===== config.mk =====
export PLATFORM = ihp-sg13g2
export DESIGN_NAME = hex_display_scanner_flat
export DESIGN_NICKNAME = d
export VERILOG_FILES = /design/src/rtl/hex_display_scanner_pkg.sv /design/src/rtl/hex_display_scanner_if.sv /design/src/rtl/hex_display_scanner_hex_to_seg.sv /design/src/rtl/hex_display_scanner.sv /design/src/flat_wrapper.sv
export SDC_FILE = /design/constraint.sdc
export NUM_CORES = 1
export LEC_CHECK = 0
export ABC_AREA = 1
export BUFFER_PORTS_ARGS = -buffer_cell sg13g2_buf_2
export CAP_MARGIN = 0
export CORE_ASPECT_RATIO = 1.4
export CORE_MARGIN = 22
export CORE_UTILIZATION = 45
export DETAILED_ROUTE_END_ITERATION = 16
export GPL_ROUTABILITY_DRIVEN = 0
export HOLD_SLACK_MARGIN = 0.06
export PLACE_DENSITY_LB_ADDON = 0.12
export SLEW_MARGIN = 10
export SYNTH_ARGS = -nofsm -noshare
export SYNTH_HDL_FRONTEND = slang
export SYNTH_SLANG_ARGS = --single-unit

===== constraint.sdc =====
create_clock -name clk_100MHz -period 1.47 [get_ports clk_100MHz]
set_input_delay 0.294 -clock clk_100MHz [delete_from_list [all_inputs] [get_ports clk_100MHz]]
set_output_delay 0.294 -clock clk_100MHz [all_outputs]
set_load 0.01 [all_outputs]

===== src/rtl/hex_display_scanner_pkg.sv =====
// hex_display_pkg: segment patterns and scan states shared by the hex display scanner.
package hex_display_pkg;
    localparam logic [6:0] SEG_OFF = 7'h7F;
    // Index is the nibble value, bit order is {g,f,e,d,c,b,a}, active low.
    localparam logic [6:0] SEG_LUT [16] = '{
        7'b1000000, 7'b1111001, 7'b0100100, 7'b0110000,
        7'b0011001, 7'b0010010, 7'b0000010, 7'b1111000,
        7'b0000000, 7'b0010000, 7'b0001000, 7'b0000011,
        7'b1000110, 7'b0100001, 7'b0000110, 7'b0001110
    };
    typedef enum logic {BLANK, SHOW} state_t;
endpackage


===== src/rtl/hex_display_scanner_if.sv =====
// hex_display_scanner_if: parallel word in, multiplexed seven-segment drive out.
interface hex_display_scanner_if #(
    parameter int DIGITS = 4,
    parameter int WIDTH  = 16
);
    logic [WIDTH-1:0]  value;
    logic [DIGITS-1:0] dp_mask;
    logic [6:0]        seg;
    logic              dp;
    logic [DIGITS-1:0] an;
    modport master (output value, dp_mask, input seg, dp, an);
    modport slave  (input value, dp_mask, output seg, dp, an);
endinterface


===== src/rtl/hex_display_scanner_hex_to_seg.sv =====
// hex_to_seg: combinational nibble to active-low seven-segment pattern.
module hex_to_seg
    import hex_display_pkg::*;
(
    input  logic [3:0] nib,
    output logic [6:0] seg
);
    assign seg = SEG_LUT[nib];
endmodule


===== src/rtl/hex_display_scanner.sv =====
// hex_display_scanner: scans a latched word as hex digits on a common-anode display with blank gaps.
// Optional leading-zero blanking when HEX_DISPLAY_LZB_EN is defined.
module hex_display_scanner
    import hex_display_pkg::*;
#(
    parameter int DIGITS       = 4,
    parameter int WIDTH        = 16,
    parameter int REFRESH_DIV  = 100000,
    parameter int BLANK_CYCLES = 1000
) (
    input logic                 clk_100MHz,
    input logic                 rst_n,
    hex_display_scanner_if.slave bus
);
    localparam int CW = $clog2(REFRESH_DIV);
    localparam int IW = DIGITS > 1 ? $clog2(DIGITS) : 1;
    localparam logic [CW-1:0] CNT_MAX = CW'(REFRESH_DIV - 1);
    localparam logic [IW-1:0] IDX_MAX = IW'(DIGITS - 1);

    if (WIDTH != 4 * DIGITS) begin : g_bad_width
        $error("WIDTH must equal 4*DIGITS");
    end
    if (REFRESH_DIV < 2) begin : g_bad_div
        $error("REFRESH_DIV must be at least 2");
    end
    if (BLANK_CYCLES < 0 || BLANK_CYCLES >= REFRESH_DIV) begin : g_bad_blank
        $error("BLANK_CYCLES must be in 0..REFRESH_DIV-1");
    end

    logic [CW-1:0]     cnt;
    logic [IW-1:0]     idx;
    logic [WIDTH-1:0]  shadow, cur;
    logic [DIGITS-1:0] shadow_dp, cur_dp;
    logic [6:0]        dec;
    logic              load, in_show, lz_blank;
    state_t            mode;

    // The frame's first slot decodes the word being latched on that same edge.
    assign load   = cnt == '0 && idx == '0;
    assign cur    = load ? bus.value : shadow;
    assign cur_dp = load ? bus.dp_mask : shadow_dp;

    if (BLANK_CYCLES == 0) begin : g_no_gap
        assign in_show = 1'b1;
    end else begin : g_gap
        assign in_show = cnt >= CW'(BLANK_CYCLES);
    end

`ifdef HEX_DISPLAY_LZB_EN
    logic [DIGITS-1:0] lz;
    for (genvar i = 0; i < DIGITS; i++) begin : g_lz
        assign lz[i] = cur[WIDTH-1:4*i] == '0;
    end
    assign lz_blank = idx != '0 && lz[idx];
`else
    assign lz_blank = 1'b0;
`endif

    assign mode = in_show && !lz_blank ? SHOW : BLANK;

    hex_to_seg u_dec (.nib(cur[idx*4 +: 4]), .seg(dec));

    always_ff @(posedge clk_100MHz or negedge rst_n) begin
        if (!rst_n) begin
            cnt       <= '0;
            idx       <= '0;
            shadow    <= '0;
            shadow_dp <= '0;
            bus.an    <= '1;
            bus.seg   <= SEG_OFF;
            bus.dp    <= 1'b1;
        end else begin
            cnt <= cnt == CNT_MAX ? '0 : cnt + 1'b1;
            if (cnt == CNT_MAX) idx <= idx == IDX_MAX ? '0 : idx + 1'b1;
            if (load) begin
                shadow    <= bus.value;
                shadow_dp <= bus.dp_mask;
            end
            bus.an  <= mode == SHOW ? ~(DIGITS'(1) << idx) : '1;
            bus.seg <= mode == SHOW ? dec : SEG_OFF;
            bus.dp  <= mode == SHOW ? ~cur_dp[idx] : 1'b1;
        end
    end
endmodule

===== src/flat_wrapper.sv =====
// flat-port wrapper written by rule: the top's interface ports become plain ports
module hex_display_scanner_flat import hex_display_pkg::*;
#(
    parameter int DIGITS       = 4,
    parameter int WIDTH        = 16,
    parameter int REFRESH_DIV  = 100000,
    parameter int BLANK_CYCLES = 1000
)
  (clk_100MHz, rst_n, bus_value, bus_dp_mask, bus_seg, bus_dp, bus_an);
  hex_display_scanner_if #(.DIGITS(DIGITS), .WIDTH(WIDTH)) bus_i ();
  input logic clk_100MHz;
  input logic rst_n;
  input wire logic [$bits(bus_i.value)-1:0] bus_value;
  input wire logic [$bits(bus_i.dp_mask)-1:0] bus_dp_mask;
  output wire logic [$bits(bus_i.seg)-1:0] bus_seg;
  output wire logic [$bits(bus_i.dp)-1:0] bus_dp;
  output wire logic [$bits(bus_i.an)-1:0] bus_an;
  assign bus_i.value = bus_value;
  assign bus_i.dp_mask = bus_dp_mask;
  assign bus_seg = bus_i.seg;
  assign bus_dp = bus_i.dp;
  assign bus_an = bus_i.an;
  hex_display_scanner #(.DIGITS(DIGITS), .WIDTH(WIDTH), .REFRESH_DIV(REFRESH_DIV), .BLANK_CYCLES(BLANK_CYCLES)) u_core (.clk_100MHz(clk_100MHz), .rst_n(rst_n), .bus(bus_i));
endmodule

# After elaboration in Yosys (flattened, before gate mapping)

Memories as Yosys holds them, arrays and structs flattened.
Cells that the tools add are included.

$add $sub $neg: 2
$lt $le $gt $ge: 3
Equality and inequality tests: 2
Shifts and indexed selects: 2
Mux-type cells: 12
Bitwise logic cells: 3
Reductions and logical operators: 3

Operators with widths:

| kind                                                                          | number |
|---|---|
| 7-bit two-way mux                                                             | 3 |
| 17-bit by 1-bit adder with 17-bit output (second input constant)              | 1 |
| 17-bit == test (second input constant)                                        | 1 |
| 17-bit by 10-bit >= comparator with 1-bit output (second input constant)      | 1 |
| 17-bit zero test                                                              | 1 |
| 17-bit two-way mux                                                            | 1 |
| 16-bit two-way mux                                                            | 1 |
| 16-bit by 5-bit indexed part select with 4-bit output                         | 1 |
| 4-bit two-way mux                                                             | 2 |
| 5-bit >= comparator (second input constant)                                   | 1 |
| 4-bit inverter with 5-bit output                                              | 1 |
| 4-bit inverter                                                                | 1 |
| 1-bit by 2-bit << shifter with 4-bit output (first input constant)            | 1 |
| 2-bit by 3-bit less-than comparator with 1-bit output (second input constant) | 1 |
| 1-bit two-way mux                                                             | 3 |
| 2-bit by 1-bit adder with 2-bit output (second input constant)                | 1 |
| 1-bit binary-select mux with 2-bit select                                     | 1 |
| 2-bit == test (second input constant)                                         | 1 |
| 2-bit zero test                                                               | 1 |
| 2-bit two-way mux                                                             | 1 |
| 1-bit logical AND                                                             | 1 |
| 1-bit inverter                                                                | 1 |

Register bits: 51
Bits in read-only memories: 112
Input port bits: 22
Output and inout port bits: 12
Word-level logic and storage cells: 35
Memories kept: 1

Memories:

| name            | depth | bits a word | read ports | clocked after Yosys merged registers in | wr ports | RTL line                            | source |
|---|---|---|---|---|---|---|---|
| (no name shown) | 16    | 7           | 1          | 0                                       | 0        | hex_display_scanner_hex_to_seg.sv:8 | `assign seg = SEG_LUT[nib];` |

# Depth between registers and ports, before layout

Gate-level depths: netlist of run 1.

Depth in word-level cells: 9
Gate-level depth with buffers: 15
Gate-level depth less buffers: 14

# Cells and area by module

Synthesis of run 1 repeated with hierarchy kept, for this count alone.

Cell total of the unflattened synthesis: 288
Area, all modules: 4512.1 um2

Modules (own cells, without submodules):

| module              | times used | cells each | area each (um2) | sequential area each (um2) |
|---|---|---|---|---|
| hex_display_scanner | 1          | 251        | 4196.4          | 2498.4 |
| hex_to_seg          | 1          | 37         | 315.7           | 0.0 |

# Worst setup path after synthesis of run 1

OpenSTA, ideal clock, no wires.

Path type: register -> register
From: register u_core.idx[0]
To: register u_core.bus.seg[0] (netlist name)
Setup time: 119 ps
Data arrival time: 1275 ps
Required time: 1351 ps
Slack: 76 ps
Cell stages (with the launch flop): 14
Buffers on the path: 1
Period minus slack after synthesis: 1394 ps
Path through: dfrbpq_1 > nor2_2 > nand2_2 > nor2_2 > buf_2 > nand3_1 > nand3_1 > nand2_1 > nor2_2 > nand2_1 > nand2_1 > nand2_1 > nor2_2 > nor2_1

Cells in the longest elaborated chain, start to end: 9

Ends and longest elaborated chain:

| what                                                     | RTL line                            | source |
|---|---|---|
| from (decl)                                              | hex_display_scanner.sv:31           | `logic [IW-1:0] idx;` |
| from (signal assigned)                                   | hex_display_scanner.sv:74           | `if (cnt == CNT_MAX) idx <= idx == IDX_MAX ? '0 : idx + 1'b1;` |
| 2-bit zero test                                          | hex_display_scanner.sv:39           | `assign load = cnt == '0 && idx == '0;` |
| 1-bit logical AND                                        | hex_display_scanner.sv:39           |  |
| 16-bit two-way mux                                       | hex_display_scanner.sv:40           | `assign cur = load ? bus.value : shadow;` |
| 16-bit by 5-bit indexed part select with 4-bit output *  | hex_display_scanner.sv:61           | `hex_to_seg u_dec (.nib(cur[idx*4 +: 4]), .seg(dec));` |
| 4-bit inverter with 5-bit output (not written as such) * | hex_display_scanner_hex_to_seg.sv:8 |  |
| memory read 16 x 7 bit *                                 | -                                   |  |
| 7-bit two-way mux (not written as such) * (2 in a row)   | hex_display_scanner_hex_to_seg.sv:8 |  |
| 7-bit two-way mux *                                      | hex_display_scanner.sv:80           | `bus.seg <= mode == SHOW ? dec : SEG_OFF;` |

Every way passes the cells marked *; elsewhere a longest branch is shown, timed or not. The select of a mux whose other input is x is not followed.
A chain may end at the register's enable or synchronous reset.

# Worst setup path after layout of run 1

From: register u_core.idx[0]
To: register u_core.bus.seg[5] (netlist name)

Cells in the longest elaborated chain, start to end: 9

Ends and longest elaborated chain:

| what                                                     | RTL line |
|---|---|
| 2-bit zero test                                          | hex_display_scanner.sv:39 |
| 1-bit logical AND                                        | hex_display_scanner.sv:39 |
| 16-bit two-way mux                                       | hex_display_scanner.sv:40 |
| 16-bit by 5-bit indexed part select with 4-bit output *  | hex_display_scanner.sv:61 |
| 4-bit inverter with 5-bit output (not written as such) * | hex_display_scanner_hex_to_seg.sv:8 |
| memory read 16 x 7 bit *                                 | - |
| 7-bit two-way mux (not written as such) * (2 in a row)   | hex_display_scanner_hex_to_seg.sv:8 |
| 7-bit two-way mux *                                      | hex_display_scanner.sv:80 |

Marks and branches as above.

==> flow_summary_export.csv, run 1 <==
group,metric,value,unit
clock_tree,cts_tree,"built",
drt,drc,0,
global_route,antenna_found_initial,0,
logic_synthesis,syn_nets,348,
final_layout,syn2layout_area_growth,29.0,%
global_route,grt_max_degree,9,
clock_tree,cts_buffer_depth,2,
timing,relSlewSlack,0.918,
min_path,worstHoldStart,"bus_dp_mask[3]",
final_layout,fillCellCount,631,
timing,setup_slack,-0.104,ns
worst_setup_path,cp.required,1.57,ns
min_path,holdPathStages,2,
drt,postRouteAntennaNets,0,
timing,tightestPinTransition,0.206,ns
drt,route.vias.total,2388,
drt,wire_per_inst,20.2,µm
worst_setup_path,path_class,"reg2reg",
clock_tree,clk_latency,0.24,ns
timing,fin_skew,0.00688,ns
logic_synthesis,ys_warn_count,1,
worst_setup_path,reg2reg_from,"u_core.idx[0]",
clock_tree,path_clk_slew,0.05,ns
placement,dp_hpwl,7390,µm
placement,place_ws,-0.0753,ns
worst_setup_path,cp-startpoint,"u_core.idx[0]",
timing,rsz0062_at_grt,"true",
worst_setup_path,r2r_cells,15,
timing,hold_viol,0,
timing,fmax,0.635,GHz
timing,tns,-0.353,ns
worst_setup_path,worstPathMaxFanout,8,
timing,post-route-min-period,1.57,ns
drt,drt_iter0_markers,98,
worst_setup_path,start_kind,"flop",
status,violations,"negative setup slack",
clock_tree,numClockSinks,51,
flow_run,cap_violations,0,
clock_tree,numCtsBuffers,9,
timing,setup_viol,6,
final_layout,drive_gt1_frac,0.266,
drt,avgViaCountPerCell,5.16,
placement,port_buffers,33,
timing,hold_slack,0.265,ns
global_route,grt_pass1_wl,14700,µm
logic_synthesis,syn_inst,326,
floorplanning,die_x,131,µm
logic_synthesis,syn-cell-area,4760,µm²
min_path,hold_class,"in2reg",
logic_synthesis,synth.distinct_cells,24,
floorplanning,start_util,0.453,
status,status,"finished with violations",
floorplanning,core_area,10500,µm²
floorplanning,die_h,166,µm
power_and_ir_drop,p_leak,0.295,µW
logic_synthesis,synth_area_per_cell,14.6,µm²
timing,drv_fanout,0,
timing,finalCritPeriodShare,1.07,
final_layout,antennaDiodeCount,0,
worst_setup_path,endpoint_kind,"flop",
power_and_ir_drop,vdd_ir_drop_max,8570,µV
clock_tree,hold_buffers,0,
worst_setup_path,critPathArrivalTime,1.68,ns
logic_synthesis,synth.yosys.seq_area_share,0.524,
global_route,grt.overflow.total,0,
floorplanning,nWellTaps,0,
logic_synthesis,ys_ff_latch,51,
clock_tree,htreeDepth,3,
final_layout,nets,482,
drt,dr.pass1.iters,4,
global_route,grt.total_usage,0.0609,
floorplanning,placementRows,32,
floorplanning,die-area,21700,µm²
timing,drv_slew,0,
drt,wl,9360,µm
power_and_ir_drop,p_per_area,414,nW/µm²
floorplanning,pin_count,34,
global_route,grt_pass1_vias,2325,
clock_tree,cts_root_buf,"buf_4",
## cell usage in the layout (no fill, tap or decap)
master / instances
nor3_1: 9
dfrbpq_2: 2
nand3_1: 32
nor2_2: 22
nor2b_1: 7
buf_4: 9
o21ai_1: 3
or2_1: 1
buf_1: 73
nor2_1: 22
nor3_2: 5
a21oi_2: 2
nand2_1: 30
a21oi_1: 5
dfrbpq_1: 49
inv_1: 66
nor2b_2: 1
xor2_1: 3
nand4_1: 3
mux2_1: 4
nor4_1: 1
nor4_2: 1
and2_1: 3
xnor2_1: 7
inv_2: 5
nand2_2: 22
nand2b_1: 20
buf_8: 6
a22oi_1: 2
buf_2: 48
## path summary, 6_finish.rpt
| check | slack [ns] | endpoint |
|---|---|---|
| setup / recovery | -0.10 | u_core.bus.seg[5] |
| hold / removal | 0.26 | u_core.shadow_dp[3] |
| setup reg to reg | -0.10 | u_core.bus.seg[5] |
| hold reg to reg | 0.33 | u_core.shadow_dp[3] |
| max in group asynchronous | 0.78 | u_core.bus.seg[6] |
| min in group asynchronous | 0.30 | u_core.idx[0] |
## power by group
part,internal [µW],switching (µW)
registers,1870,3.61
clock network,236,303
logic,61.2,73.1
total,2160,380
## through the flow
stage	std cells	power, µW	instance area, µm²	util
floorplan	326	1950	4760	-
global placement	432	2010	5640	0.536
detailed placement	432	2010	5640	0.536
CTS	448	2540	5890	0.560
global route	463	2630	6150	0.585
finish	463	2540	6150	0.585
## cells in the mapped netlist, drive strengths merged
library cell	number	area share
inv	66	0.076
nand2	52	0.081
dfrbpq	51	0.52
nor2	44	0.074
nand3	32	0.061
nand2b	20	0.038
nor3	14	0.033
nor2b	8	0.015
a21oi	7	0.014
xnor2	7	0.021
buf	4	0.0076
mux2	4	0.015
and2	3	0.0057
nand4	3	0.0069
o21ai	3	0.0057
xor2	3	0.0091
a22oi	2	0.0046
nor4	2	0.0046
or2	1	0.0019
## cell families after synthesis
family / Yosys count / share of synthesized area
simple gates: 179 / 0.321
buf+inv: 70 / 0.0838
flops: 51 / 0.524
compound gates: 12 / 0.0247
xor+xnor: 10 / 0.0305
mux: 4 / 0.0152
## sequential cells by signal, indices dropped and copies added (netlist names)
name and flops:
u_core.bus.an 4, u_core.bus.dp 1, u_core.bus.seg 7, u_core.cnt 17, u_core.idx 2, u_core.shadow 16, u_core.shadow_dp 4
## layout make-up
class | instances | area (µm²) | area share
Timing Repair Buffer | 127 | 1110 | 0.180
Multi-Input combinational cell | 205 | 2010 | 0.327
Inverter | 66 | 368 | 0.0599
Sequential cell | 51 | 2500 | 0.407
Clock buffer | 9 | 131 | 0.0213
Clock inverter | 5 | 27.2 | 0.00443
## repair_timing
item | 4_1_cts | 5_1_grt
endpoints found under the hold margin | 0 | 0
pin swaps | 11 | 23
endpoints found under the setup margin | 8 | 10
gates resized for setup | 18 | 34
setup buffers | 3 | 16
## routing by layer
metal | wire (µm) | global-route usage | up-vias
Metal2 | 5890 | 0.180 | 1015
Metal5 | 0 | 0 | -
Metal1 | - | - | 1320
Metal4 | 244 | 0 | 0
Metal3 | 3230 | 0.0768 | 53
## worst max-delay path: stages (launching register included)
cell	delay (ns)
dfrbpq_2	0.19
nor2_2	0.11
nand2_2	0.07
nor2_2	0.07
nand3_1	0.15
buf_1	0.11
inv_2	0.05
nand2b_1	0.08
nand3_1	0.06
nand2_1	0.07
nor2_2	0.07
buf_8	0.09
nor2_2	0.03
nor2_1	0.14
nor2_1	0.06
nor3_1	0.09
No activity file was read; power rests on OpenSTA's default activity.
==> run 2, diff against run 1 <==
--- a/config.mk
+++ b/config.mk
@@ -11,10 +11,11 @@
 export CORE_ASPECT_RATIO = 1.4
 export CORE_MARGIN = 22
 export CORE_UTILIZATION = 45
+export CTS_BUF_LIST = sg13g2_buf_4
 export DETAILED_ROUTE_END_ITERATION = 16
 export GPL_ROUTABILITY_DRIVEN = 0
 export HOLD_SLACK_MARGIN = 0.06
-export PLACE_DENSITY_LB_ADDON = 0.12
+export PLACE_DENSITY = 0.69
 export SLEW_MARGIN = 10
 export SYNTH_ARGS = -nofsm -noshare
 export SYNTH_HDL_FRONTEND = slang
==> run 2 against run 1 <==
The run still ends with negative setup slack unresolved; fmax is 0.83% lower; routed wire length is 0.22% higher; non-clock buffer count is 19 higher; cell count is 4.1% higher; first-iteration DRC count is 36% lower; critical endpoint is now u_core.bus.seg[3]; clock skew hardly changed; count of clock-buffer cells in the layout stayed put; power hardly changed; critical path depth is 1 lower; clock power hardly changed; via count is 2.5% higher; worst hold slack better by 0.0079 ns.
==> flow_summary_export.csv, run 2 (synthesized netlist as in run 1, its figures left out) <==
group,metric,value,unit
status,status,"finished with violations",
status,violations,"negative setup slack",
timing,setup_slack,-0.117,ns
drt,drc,0,
clock_tree,cts_root_buf,"buf_4",
timing,setup_viol,8,
timing,post-route-min-period,1.59,ns
worst_setup_path,cp-startpoint,"u_core.cnt[6]",
timing,drv_slew,0,
clock_tree,clk_latency,0.23,ns
drt,wl_metal4,438,µm
timing,tightestPinTransition,0.217,ns
timing,fin_skew,0.00647,ns
power_and_ir_drop,combPwrFrac,0.052,
timing,hold_slack,0.273,ns
floorplanning,die_h,166,µm
drt,metal2_length,5640,µm
min_path,hold_class,"in2reg",
power_and_ir_drop,p_int,2160,µW
drt,drt_iter0_markers,63,
final_layout,regMostFlops,"u_core.cnt",
min_path,worstHoldStart,"bus_dp_mask[3]",
power_and_ir_drop,p_leak,0.290,µW
drt,postRouteAntennaNets,0,
drt,wire_per_inst,19.5,µm
floorplanning,start_util,0.453,
placement,place_ws,-0.130,ns
timing,drv_fanout,0,
drt,dr.pass1.iters,4,
worst_setup_path,r2r_cells,14,
clock_tree,hold_buffers,0,
floorplanning,pin_count,34,
global_route,grt.total_usage,0.0615,
placement,port_buffers,33,
timing,fmax,0.630,GHz
global_route,antenna_found_initial,0,
global_route,grt_pass1_wl,15100,µm
min_path,whs_endpoint,"u_core.shadow_dp[3]",
power_and_ir_drop,pwr-share-seq,0.736,
final_layout,largest_register_ff_count,17,
worst_setup_path,start_kind,"flop",
worst_setup_path,r2r_slack,-0.12,ns
final_layout,drive_gt1_frac,0.255,
timing,hold_viol,0,
power_and_ir_drop,power.switching,379,µW
drt,avgViaCountPerCell,5.08,
final_layout,largest_registers,"u_core.cnt: 17 flops, u_core.shadow: 16 flops, u_core.bus.seg: 7 flops",
worst_setup_path,reg2reg_to,"u_core.bus.seg[3]",
power_and_ir_drop,p_per_area,407,nW/µm²
clock_tree,cts_buffer_depth,2,
worst_setup_path,worstPathMaxFanout,8,
floorplanning,die_x,131,µm
worst_setup_path,cp.required,1.58,ns
drt,route.vias.total,2447,
power_and_ir_drop,p_clk_frac,0.211,
global_route,grt.overflow.total,0,
worst_setup_path,path_class,"reg2reg",
power_and_ir_drop,switching_share,0.149,
drt,wl,9390,µm
power_and_ir_drop,p_total,2540,µW
worst_setup_path,endpoint_kind,"flop",
worst_setup_path,reg2reg_from,"u_core.cnt[6]",
timing,relSlewSlack,0.914,
timing,finalCritPeriodShare,1.08,
final_layout,postLayoutCoreUtil,0.594,
clock_tree,numClockSinks,51,
global_route,grt_pass1_vias,2505,
placement,placed_cell_area,5720,µm²
drt,metal3_length,3300,µm
drt,routed.top_layer,"Metal5",
min_path,holdPathStages,2,
global_route,grt_max_degree,9,
final_layout,antennaDiodeCount,0,
clock_tree,numCtsBuffers,9,
power_and_ir_drop,vdd_ir_drop_max,10300,µV
floorplanning,die-area,21700,µm²
worst_setup_path,critPathArrivalTime,1.70,ns
timing,rsz0062_at_grt,"true",
final_layout,mostFrequentLayoutCell,"buf_1",
placement,dp_hpwl,7170,µm
clock_tree,path_clk_slew,0.05,ns
final_layout,syn2layout_area_growth,31.0,%
final_layout,fin_area,6240,µm²
final_layout,final_cell_mix,"92 x buf_1, 66 x inv_1, 49 x buf_2, 46 x dfrbpq_1, 34 x nand2_1",
floorplanning,core_area,10500,µm²
final_layout,nets,501,
floorplanning,nWellTaps,0,
clock_tree,cts_tree,"built",
floorplanning,placementRows,32,
clock_tree,htreeDepth,3,
flow_run,cap_violations,0,
-- run 2: cell types whose count changed in the layout (fill, tap and decap cells not counted), sizes merged --
| cell | before | now |
|---|---|---|
| buf | 136 | 155 |
-- run 2: what timing repair did --
item                       4_1_cts  5_1_grt
setup buffers                   19       10
gates resized for setup         33       20
setup endpoints to repair        8       14
cloned                           0        0
pin swaps                       18       17
-- run 2: power by group through the flow --
| stage | Clock [µW] | Combinational (µW) | Sequential [µW] |
|---|---|---|---|
| 6_report | 538 | 133 | 1870 |
| 5_1_grt | 600 | 147 | 1870 |
| 4_1_cts | 557 | 130 | 1870 |
| 3_5_place_dp | 0 | 121 | 1890 |
| 3_3_place_gp | 0 | 118 | 1890 |
| 2_1_floorplan | 0 | 55.4 | 1890 |
-- run 2: layout make-up --
class / count / area, µm²
Timing Repair Buffer: 146 / 1200
Clock buffer: 9 / 131
Fill cell: 616 / 4270
Inverter: 66 / 372
Sequential cell: 51 / 2510
Multi-Input combinational cell: 205 / 2000
Clock inverter: 5 / 27.2
-- run 2: worst max-delay path by stage --
stage / cells after the start / slack (ns) / end
6_report: 14 / -0.12 / u_core.bus.seg[3]
5_1_grt: 14 / -0.22 / u_core.bus.seg[3]
4_1_cts: 16 / -0.05 / u_core.bus.seg[3]
3_5_place_dp: 16 / -0.13 / u_core.bus.seg[3]
3_3_place_gp: 16 / -0.11 / u_core.bus.seg[3]
2_1_floorplan: 13 / 0.08 / u_core.bus.seg[0]
-- run 2: critical path, cell delays in order (launching register included) --
cell,delay [ns]
dfrbpq_2,0.19
nor2_2,0.07
nand2_2,0.07
buf_2,0.09
nor3_2,0.11
buf_2,0.13
nand3_1,0.10
nand3_1,0.08
nand2_1,0.09
nor2_2,0.20
buf_2,0.16
nor2_2,0.04
nand2_1,0.03
nand2_1,0.05
nor2_1,0.05
-- run 2: layer usage --
layer,vias to the layer above,GRT usage
Metal1,1347,-
Metal2,1033,0.180
Metal3,65,0.0772
Metal4,2,0.00191
Metal5,-,0
-- run 2: metrics by stage --
stage               TNS, ns  instances
floorplan                 0        326
global placement     -0.655        444
detailed placement   -0.820        444
CTS                  -0.272        477
global route          -1.65        482
finish               -0.776        482
==> run 3, diff against run 2 <==
--- a/config.mk
+++ b/config.mk
@@ -10,12 +10,12 @@
 export CAP_MARGIN = 0
 export CORE_ASPECT_RATIO = 1.4
 export CORE_MARGIN = 22
-export CORE_UTILIZATION = 45
+export CORE_UTILIZATION = 53
 export CTS_BUF_LIST = sg13g2_buf_4
 export DETAILED_ROUTE_END_ITERATION = 16
 export GPL_ROUTABILITY_DRIVEN = 0
 export HOLD_SLACK_MARGIN = 0.06
-export PLACE_DENSITY = 0.69
+export PLACE_DENSITY = 0.8
 export SLEW_MARGIN = 10
 export SYNTH_ARGS = -nofsm -noshare
 export SYNTH_HDL_FRONTEND = slang
==> run 3 against run 2 <==
Critical path depth is the same; count of clock-buffer cells in the layout is the same; global-route usage is 0.35 points higher; critical path type unchanged; highest routed layer is now Metal4; cell area decreased by 4.1%; sequential share of layout area rose by 1.8 points; worst hold slack got worse by 0.0020 ns; die area shrank 11%; fmax rose by 6.2%; critical endpoint unchanged; sequential cell count unchanged; the flow still finishes with violations (negative setup slack); largest power group unchanged; worst setup slack better by 0.093 ns; via count fell by 1.1%; non-clock buffer count shrank 32.
==> flow_summary_export.csv, run 3 (synthesized netlist as in run 1, its figures left out) <==
group,metric,value,unit
final_layout,final_cell_mix,"68 x inv_1, 67 x buf_1, 44 x dfrbpq_1, 42 x buf_2, 35 x nand2_1",
drt,wl_metal4,573,µm
timing,rsz0062_at_grt,"true",
global_route,grt_max_degree,9,
status,status,"finished with violations",
floorplanning,die_h,156,µm
drt,wl,9060,µm
timing,fmax,0.669,GHz
worst_setup_path,path_class,"reg2reg",
status,violations,"negative setup slack",
final_layout,drive_gt1_frac,0.249,
worst_setup_path,cp.required,1.59,ns
clock_tree,cts_buffer_depth,2,
clock_tree,cts_tree,"built",
timing,drv_fanout,0,
final_layout,instances_no_fill,450,
clock_tree,numCtsBuffers,9,
drt,drt_iter0_markers,145,
final_layout,regMostFlops,"u_core.cnt",
flow_run,cap_violations,0,
drt,postRouteAntennaNets,0,
floorplanning,nWellTaps,0,
final_layout,fin_area,5990,µm²
drt,wire_per_inst,20.1,µm
final_layout,largest_registers,"u_core.cnt: 17 flops, u_core.shadow: 16 flops, u_core.bus.seg: 7 flops",
worst_setup_path,endpoint_kind,"flop",
final_layout,mostFrequentLayoutCell,"inv_1",
clock_tree,hold_buffers,0,
timing,drv_slew,0,
power_and_ir_drop,p_per_area,424,nW/µm²
drt,route.vias.total,2420,
final_layout,syn2layout_area_growth,25.7,%
timing,relSlewSlack,0.905,
drt,metal3_length,3210,µm
timing,tightestPinTransition,0.239,ns
timing,post-route-min-period,1.49,ns
floorplanning,core_area,8730,µm²
timing,hold_viol,0,
timing,tns,-0.0760,ns
timing,setup_viol,4,
worst_setup_path,start_kind,"flop",
final_layout,nets,469,
floorplanning,die_x,124,µm
clock_tree,htreeDepth,3,
drt,avgViaCountPerCell,5.38,
global_route,grt.total_usage,0.0649,
min_path,hold_class,"in2reg",
final_layout,largest_register_ff_count,17,
clock_tree,path_clk_slew,0.05,ns
clock_tree,cts_root_buf,"buf_4",
placement,placedCellCount,414,
clock_tree,clk_latency,0.24,ns
worst_setup_path,cp_slowest_cell,"dfrbpq_2",
global_route,grt_pass1_wl,13900,µm
floorplanning,pin_count,34,
timing,fin_skew,0.00559,ns
worst_setup_path,worstPathMaxFanout,7,
placement,port_buffers,33,
drt,metal2_length,5280,µm
global_route,grt_pass1_vias,2243,
worst_setup_path,critPathArrivalTime,1.61,ns
global_route,grt.overflow.total,0,
clock_tree,numClockSinks,51,
floorplanning,start_util,0.545,
drt,drc,0,
final_layout,antennaDiodeCount,0,
floorplanning,die-area,19400,µm²
worst_setup_path,critPathMaxStageDelay,0.20,ns
timing,setup_slack,-0.0241,ns
placement,dp_hpwl,6900,µm
placement,placed_cell_area,5510,µm²
power_and_ir_drop,vdd_ir_drop_max,4680,µV
drt,dr.pass1.iters,4,
worst_setup_path,path_cells,"nor2_2 > nand2_2 > nor3_2 > buf_8 > nand3_1 > nand3_1 > nand2_1 > nor2_2 > buf_8 > buf_1 > nor2_2 > nand2_1 > nand2_1 > nor2_1",
floorplanning,placementRows,29,
timing,finalCritPeriodShare,1.02,
power_and_ir_drop,p_leak,0.202,µW
global_route,antenna_found_initial,0,
run 3: changes by cell type in the layout (fill, tap and decap cells not counted), sizes merged:
cell | before | now
buf | 155 | 123
run 3: path summary, 6_finish.rpt:
check                                 endpoint  slack (ns)  depth (start not counted)                start
setup / recovery             u_core.bus.seg[3]       -0.02                         14       u_core.cnt[11]
hold / removal             u_core.shadow_dp[3]        0.27                          2       bus_dp_mask[3]
setup reg to reg             u_core.bus.seg[3]       -0.02                         14       u_core.cnt[11]
hold reg to reg            u_core.shadow_dp[3]        0.33                          1  u_core.shadow_dp[3]
max in group asynchronous     u_core.shadow[3]        0.77                          3                rst_n
min in group asynchronous        u_core.cnt[6]        0.28                          1                rst_n
run 3: critical path, delay by kind of cell, from the launching register on:
kind	cells	cell delay (ns)
buf+inv	3	0.34
flops	1	0.20
simple gates	11	0.84
run 3: report_power, final:
part,total [µW],switching [µW],internal (µW)
sequential,1870,4.39,1870
combinational,128,72.0,56.2
clock,537,301,236
total,2540,377,2160
run 3: repair_timing:
item | CTS | global route
endpoints found under the setup margin | 7 | 9
setup buffers | 4 | 19
pin swaps | 9 | 17
resized for setup | 13 | 31
run 3: area by class of cell:
| class | instances | area [µm²] |
|---|---|---|
| inverters | 66 | 365 |
| flip-flops and latches | 51 | 2510 |
| fillers | 444 | 2750 |
| clock inverters | 5 | 27.2 |
| clock buffers | 9 | 131 |
| repair buffers | 114 | 967 |
| multi-input cells | 205 | 1990 |
run 3: stage by stage:
| step | util | worst slack [ns] | power, µW | hold slack [ns] |
|---|---|---|---|---|
| 4_1_cts | 0.658 | -0.00104 | 2540 | 0.263 |
| 3_5_place_dp | 0.631 | -0.0943 | 2010 | 0.305 |
| 6_report | 0.686 | -0.0241 | 2540 | 0.271 |
| 5_1_grt | 0.686 | -0.125 | 2610 | 0.253 |
| 2_1_floorplan | - | 0.0761 | 1950 | 0.236 |
| 3_3_place_gp | 0.631 | -0.0705 | 2010 | 0.306 |
run 3: layer usage:
| layer | part of all wire | GRT usage |
|---|---|---|
| Metal4 | 0.063 | 0.00447 |
| Metal5 | 0 | 0 |
| Metal2 | 0.58 | 0.191 |
| Metal3 | 0.35 | 0.0810 |
